### config.mk
export PLATFORM = asap7
export DESIGN_NAME = enemy_fleet_ctrl
export DESIGN_NICKNAME = d
export VERILOG_FILES = /design/src/rtl/enemy_fleet_ctrl.sv
export SDC_FILE = /design/constraint.sdc
export NUM_CORES = 1
export LEC_CHECK = 0
export ABC_AREA = 1
export BUFFER_PORTS_ARGS = -buffer_cell BUFx4_ASAP7_75t_R
export CORE_MARGIN = 1.2
export CORE_UTILIZATION = 45
export CORNER = TC
export DETAILED_ROUTE_END_ITERATION = 10
export PLACE_DENSITY = 0.69
export SETUP_SLACK_MARGIN = 40.0
export SLEW_MARGIN = 30
export SYNTH_ARGS = -nofsm -noshare
export SYNTH_HDL_FRONTEND = slang
export SYNTH_SLANG_ARGS = --single-unit
### constraint.sdc
# times in ps, capacitances in fF
create_clock -name clk -period 560 [get_ports clk]
set_input_delay 112 -clock clk [delete_from_list [all_inputs] [get_ports clk]]
set_output_delay 112 -clock clk [all_outputs]
set_load 1 [all_outputs]
### src/rtl/enemy_fleet_ctrl.sv
// Enemy fleet controller: N independent enemy channels that wait, spawn, march
// along x towards the end of the map, and report escapes and kills.
module enemy_fleet_ctrl #(
    parameter int unsigned N_ENEMIES     = 3,
    parameter int unsigned XW            = 8,
    parameter int unsigned X_START       = 0,
    parameter int unsigned X_END         = 255,
    parameter int unsigned SPAWN_DELAY   = 1000,
    parameter int unsigned SPAWN_STAGGER = 200,
    parameter int unsigned MOVE_PERIOD   = 1000,
    parameter int unsigned STEP          = 1,
    parameter int unsigned RESPAWN       = 0
) (
    input  logic                    clk,
    input  logic                    rst,
    input  logic                    pause,
    input  logic [N_ENEMIES-1:0]    kill,
    output logic [N_ENEMIES*XW-1:0] x_enemy,
    output logic [N_ENEMIES-1:0]    spawn,
    output logic [N_ENEMIES-1:0]    end_pulse,
    output logic                    all_end,
    output logic [7:0]              escape_cnt,
    output logic [7:0]              kill_cnt
);

    localparam int unsigned D_MAX  = SPAWN_DELAY + (N_ENEMIES - 1) * SPAWN_STAGGER;
    localparam int unsigned DW     = (D_MAX > 1) ? $clog2(D_MAX) : 1;
    localparam int unsigned MW     = (MOVE_PERIOD > 1) ? $clog2(MOVE_PERIOD) : 1;
    localparam int unsigned M_LAST = (MOVE_PERIOD > 1) ? MOVE_PERIOD - 1 : 0;
    localparam int unsigned CW     = 4;

    typedef enum logic [1:0] {
        S_WAIT = 2'd0,
        S_FLY  = 2'd1,
        S_DONE = 2'd2
    } state_e;

    state_e               state_q [N_ENEMIES];
    state_e               state_d [N_ENEMIES];
    logic [DW-1:0]        dcnt_q  [N_ENEMIES];
    logic [DW-1:0]        dcnt_d  [N_ENEMIES];
    logic [MW-1:0]        mcnt_q  [N_ENEMIES];
    logic [MW-1:0]        mcnt_d  [N_ENEMIES];
    logic [XW-1:0]        x_q     [N_ENEMIES];
    logic [XW-1:0]        x_d     [N_ENEMIES];
    logic [N_ENEMIES-1:0] spawn_q;
    logic [N_ENEMIES-1:0] spawn_d;
    logic [N_ENEMIES-1:0] end_q;
    logic [N_ENEMIES-1:0] end_d;
    logic [7:0]           esc_q;
    logic [7:0]           esc_d;
    logic [7:0]           kcnt_q;
    logic [7:0]           kcnt_d;
    logic [XW:0]          step_sum;
    logic [CW-1:0]        n_end;
    logic [CW-1:0]        n_kill;

    // Last delay-counter value before channel ch spawns (a zero delay behaves as one).
    function automatic logic [DW-1:0] delay_last(input int unsigned ch);
        int unsigned d;
        d = SPAWN_DELAY + ch * SPAWN_STAGGER;
        return (d == 0) ? '0 : DW'(d - 1);
    endfunction

    function automatic logic [7:0] sat_add(input logic [7:0] a, input logic [CW-1:0] b);
        logic [8:0] s;
        s = {1'b0, a} + 9'(b);
        return s[8] ? 8'hFF : s[7:0];
    endfunction

    // Per-channel next state; a kill in FLY takes priority over reaching the end.
    always_comb begin
        spawn_d  = '0;
        end_d    = '0;
        n_end    = '0;
        n_kill   = '0;
        step_sum = '0;
        for (int unsigned i = 0; i < N_ENEMIES; i++) begin
            state_d[i] = state_q[i];
            dcnt_d[i]  = dcnt_q[i];
            mcnt_d[i]  = mcnt_q[i];
            x_d[i]     = x_q[i];
            if (!pause) begin
                case (state_q[i])
                    S_WAIT: begin
                        if (dcnt_q[i] == delay_last(i)) begin
                            state_d[i] = S_FLY;
                            dcnt_d[i]  = '0;
                            mcnt_d[i]  = '0;
                            x_d[i]     = XW'(X_START);
                        end else begin
                            dcnt_d[i] = dcnt_q[i] + DW'(1);
                        end
                    end
                    S_FLY: begin
                        if (kill[i]) begin
                            state_d[i] = S_WAIT;
                            dcnt_d[i]  = '0;
                            mcnt_d[i]  = '0;
                            x_d[i]     = XW'(X_START);
                            n_kill     = n_kill + CW'(1);
                        end else if (x_q[i] == XW'(X_END)) begin
                            end_d[i]  = 1'b1;
                            n_end     = n_end + CW'(1);
                            dcnt_d[i] = '0;
                            mcnt_d[i] = '0;
                            if (RESPAWN != 0) begin
                                state_d[i] = S_WAIT;
                                x_d[i]     = XW'(X_START);
                            end else begin
                                state_d[i] = S_DONE;
                            end
                        end else if (mcnt_q[i] == MW'(M_LAST)) begin
                            mcnt_d[i] = '0;
                            step_sum  = {1'b0, x_q[i]} + (XW + 1)'(STEP);
                            if (step_sum >= (XW + 1)'(X_END)) begin
                                x_d[i] = XW'(X_END);
                            end else begin
                                x_d[i] = step_sum[XW-1:0];
                            end
                        end else begin
                            mcnt_d[i] = mcnt_q[i] + MW'(1);
                        end
                    end
                    default: begin
                        x_d[i] = XW'(X_END);
                    end
                endcase
            end
            spawn_d[i] = (state_d[i] == S_FLY);
        end
        esc_d  = sat_add(esc_q, n_end);
        kcnt_d = sat_add(kcnt_q, n_kill);
    end

    always_ff @(posedge clk) begin
        if (rst) begin
            for (int unsigned i = 0; i < N_ENEMIES; i++) begin
                state_q[i] <= S_WAIT;
                dcnt_q[i]  <= '0;
                mcnt_q[i]  <= '0;
                x_q[i]     <= XW'(X_START);
            end
            spawn_q <= '0;
            end_q   <= '0;
            esc_q   <= '0;
            kcnt_q  <= '0;
        end else begin
            for (int unsigned i = 0; i < N_ENEMIES; i++) begin
                state_q[i] <= state_d[i];
                dcnt_q[i]  <= dcnt_d[i];
                mcnt_q[i]  <= mcnt_d[i];
                x_q[i]     <= x_d[i];
            end
            spawn_q <= spawn_d;
            end_q   <= end_d;
            esc_q   <= esc_d;
            kcnt_q  <= kcnt_d;
        end
    end

    always_comb begin
        x_enemy = '0;
        all_end = (RESPAWN == 0);
        for (int unsigned i = 0; i < N_ENEMIES; i++) begin
            x_enemy[i*XW +: XW] = x_q[i];
            all_end             = all_end & (state_q[i] == S_DONE);
        end
    end

    assign spawn      = spawn_q;
    assign end_pulse  = end_q;
    assign escape_cnt = esc_q;
    assign kill_cnt   = kcnt_q;

endmodule

==> flow_metrics.env <==
export IMPL_vias=6486
export IMPL_crit_type="reg2reg"
export IMPL_ys_types=40
export IMPL_ys_seq_area_share_pct=33.7
export IMPL_slowest_stage="DFFHQNx1"
export IMPL_ctsHoldBuffers=0
export IMPL_arrival_ps=560
export IMPL_ant_nets=0
export IMPL_wl_m4_um=105
export IMPL_first_pass_iters=3
export IMPL_rows=54
export IMPL_post_route_util_pct=52.4
export IMPL_syn_area_sq_um=99.4
export IMPL_crit_path_max_fanout=6
export IMPL_power_density_nw_per_um2=4800
export IMPL_grt_pass1_vias=6015
export IMPL_postSynthAreaPerCell_sq_um=0.124
export IMPL_start_util_pct=46.1
export IMPL_route_detailed_drc=0
export IMPL_yosysMostFrequentCell="INVx1"
export IMPL_grt_total_usage_pct=7.07
export IMPL_die_h_um=17.3
export IMPL_fin_crit_ps=496
export IMPL_fin_skew_ps=5.01
export IMPL_min_from="kill_cnt[7]"
export IMPL_grt_pass1_wl_mm=2.79
export IMPL_cts_root_buf="BUFx4"
export IMPL_nNetsFinal=884
export IMPL_r2r_start="x_q[0][11]"
export IMPL_wl_per_cell_um=1.69
export IMPL_hold_path_cell_count=1
export IMPL_insertion_delay_ps=84
export IMPL_synth_area_leaders="DFFHQNx1 34%, NAND2x1 8.5%, AOI21x1 5.9%, NOR2x1 5.5%, INVx1 5.2%"
export IMPL_dp_cells=953
export IMPL_synthFlopType="DFFHQNx1"
export IMPL_synth_area_leader_cell="DFFHQNx1"
export IMPL_port_buffers=52
export IMPL_ir_worst_vdd_mv=1.75
export IMPL_maxCapViolCount=0
export IMPL_yosysTopAreaCellShare_pct=33.7
export IMPL_vias_per_cell=6.51
export IMPL_cp_end_kind="flop"
export IMPL_cts_sinks=115
export IMPL_slew_headroom_pct=58.9
export IMPL_worstReg2RegEnd="escape_cnt[0]"
export IMPL_wl_mm=1.68
export IMPL_path_cells="NOR2x1, NAND2x2, NOR2x2, NAND2x2, NOR2x2, INVx2, NOR2x1, AO21x1, NAND2x1, NAND2x1, OR3x1, FAx1, AND2x2, NAND2x1, NOR2x1, NAND2x1, NOR2x1, AND2x2, INVx1, AOI21x1"
export IMPL_core_area_sq_um=216
export IMPL_path_clk_slew_ps=14
export IMPL_rsz0062_at_grt="false"
export IMPL_post_route_period_util_pct=88.5
export IMPL_cts_inserted_buffers=17
export IMPL_outcome="complete, no violations"
export IMPL_die_w_um=17.3
export IMPL_hp_class="reg2reg"
export IMPL_synthToLayoutAreaGrowth_pct=13.8
export IMPL_start_kind="flop"
export IMPL_holdWs_ps=56.7
export IMPL_ios=53
export IMPL_synth_seq_cells=115
export IMPL_drive_gt1_share_pct=29.2
export IMPL_synth_async_reset_ratio_pct=0
export IMPL_wl_m2_um=748
export IMPL_cts_tree="built"
export IMPL_dp_hpwl_mm=1.24
export IMPL_worst_slew_pin_transition_ps=132
export IMPL_hold_violations=0
export IMPL_htree_levels=4
export IMPL_reg2reg_depth=20
export IMPL_diodes=0
export IMPL_required_ps=624
export IMPL_setup_viol=0
export IMPL_grt_max_degree=39
export IMPL_slowest_delay_ps=61
export IMPL_ys_warn_count=5
export IMPL_p_leak_nw=113
export IMPL_finalMaxSlewViolations=0
export IMPL_setup_tns_ps=0
export IMPL_cts_path_max_buffers=2
export IMPL_topRoutingLayerUsed="M5"
export IMPL_syn_nets=811
export IMPL_rrSetupSlack_ps=64
export IMPL_final_cells=996
export IMPL_dieArea_sq_um=298
export IMPL_max_clock_freq_mhz=2020
export IMPL_wl_m3_um=785
export IMPL_gp_congestion=0.552
export IMPL_cp_depth=20
export IMPL_path_delay_family="simple AND/OR/NAND/NOR gates"
export IMPL_crit_buf_inv=2
export IMPL_overflow=0
export IMPL_min_to="kill_cnt[7]"
export IMPL_synthCells=803
export IMPL_synth_commonest_cells="117 x INVx1, 115 x DFFHQNx1, 96 x NAND2x1, 63 x NOR2x1, 50 x AOI21x1"
export IMPL_drt_iter0_drc=135
==> report_power, final <==
group	switching (mW)	leakage, nW	internal [mW]
Sequential	0.00109	25.2	0.246
Clock	0.0971	7.39	0.181
Combinational	0.0121	80.4	0.00522
==> sequential cells by signal (all words and copies together) (netlist names) <==
register,count
x_q,24
end_pulse,3
spawn,3
mcnt_q,30
state_q,6
dcnt_q,33
escape_cnt,8
kill_cnt,8
==> metrics by stage <==
stage	power [mW]	setup WS [ps]	cell area (sq um)
after floorplan	0.269	43.3	99.4
after global placement	0.272	21.0	107
after detailed placement	0.272	17.4	107
after CTS	0.546	44.7	112
after global routing	0.555	41.6	113
final	0.543	64.3	113
==> cell usage in the layout, fill, tap and decap left out, types with 7 or more instances in the layout <==
cell / synthesis / layout
AND2x2: 24 / 24
AND3x1: 45 / 45
AND4x1: 17 / 17
AO21x1: 44 / 44
AOI21x1: 50 / 50
AOI221x1: 9 / 9
BUFx10: 0 / 18
BUFx3: 0 / 16
BUFx4: 0 / 53
DFFHQNx1: 115 / 114
INVx1: 117 / 116
INVx2: 15 / 16
INVx3: 6 / 7
NAND2x1: 96 / 96
NAND2x2: 12 / 12
NOR2x1: 63 / 63
NOR2x2: 22 / 22
OA21x2: 25 / 25
OAI21x1: 35 / 35
OR3x1: 17 / 17
XOR2x2: 29 / 29
==> kinds of logic after synthesis <==
kind of cell	synth area share, %
AOI/OAI and AO/OA	19.7
xor gates and xnor gates	5.49
adders and majority gates	0.411
buffers and inverters	8.07
DFF	33.7
and+or+nand+nor	32.5
==> metal layers <==
layer,vias up,global-route usage (%)
M1,2735,-
M2,3499,17.3
M3,214,12.9
M4,38,2.45
M5,0,2.08
M6,0,0
M7,-,0
==> final cells by class <==
cell class | count | area [sq um]
inverter | 139 | 6.53
multi-input combinational | 534 | 57.8
sequential | 115 | 33.5
fill | 1129 | 103
clock inverter | 1 | 0.0729
timing repair buffer | 69 | 6.85
tap | 108 | 3.15
clock buffer | 30 | 5.12
==> worst max path at each step <==
| stage | start | end | slack (ps) |
|---|---|---|---|
| after floorplan | kill[0] | escape_cnt[0] | 43 |
| after detailed placement | kill[0] | escape_cnt[2] | 17 |
| after global placement | kill[0] | escape_cnt[1] | 21 |
| after CTS | x_q[0][9] | escape_cnt[0] | 45 |
| final | x_q[0][11] | escape_cnt[0] | 64 |
| after global routing | x_q[0][11] | escape_cnt[0] | 42 |
==> what timing repair did <==
action,CTS,global route
endpoints found under the setup margin,1,6
pin swaps,0,3
gates resized for setup,0,1
hold endpoints to repair,0,0
setup buffers,1,11
Note: power is estimated with default switching activity, not from simulation.
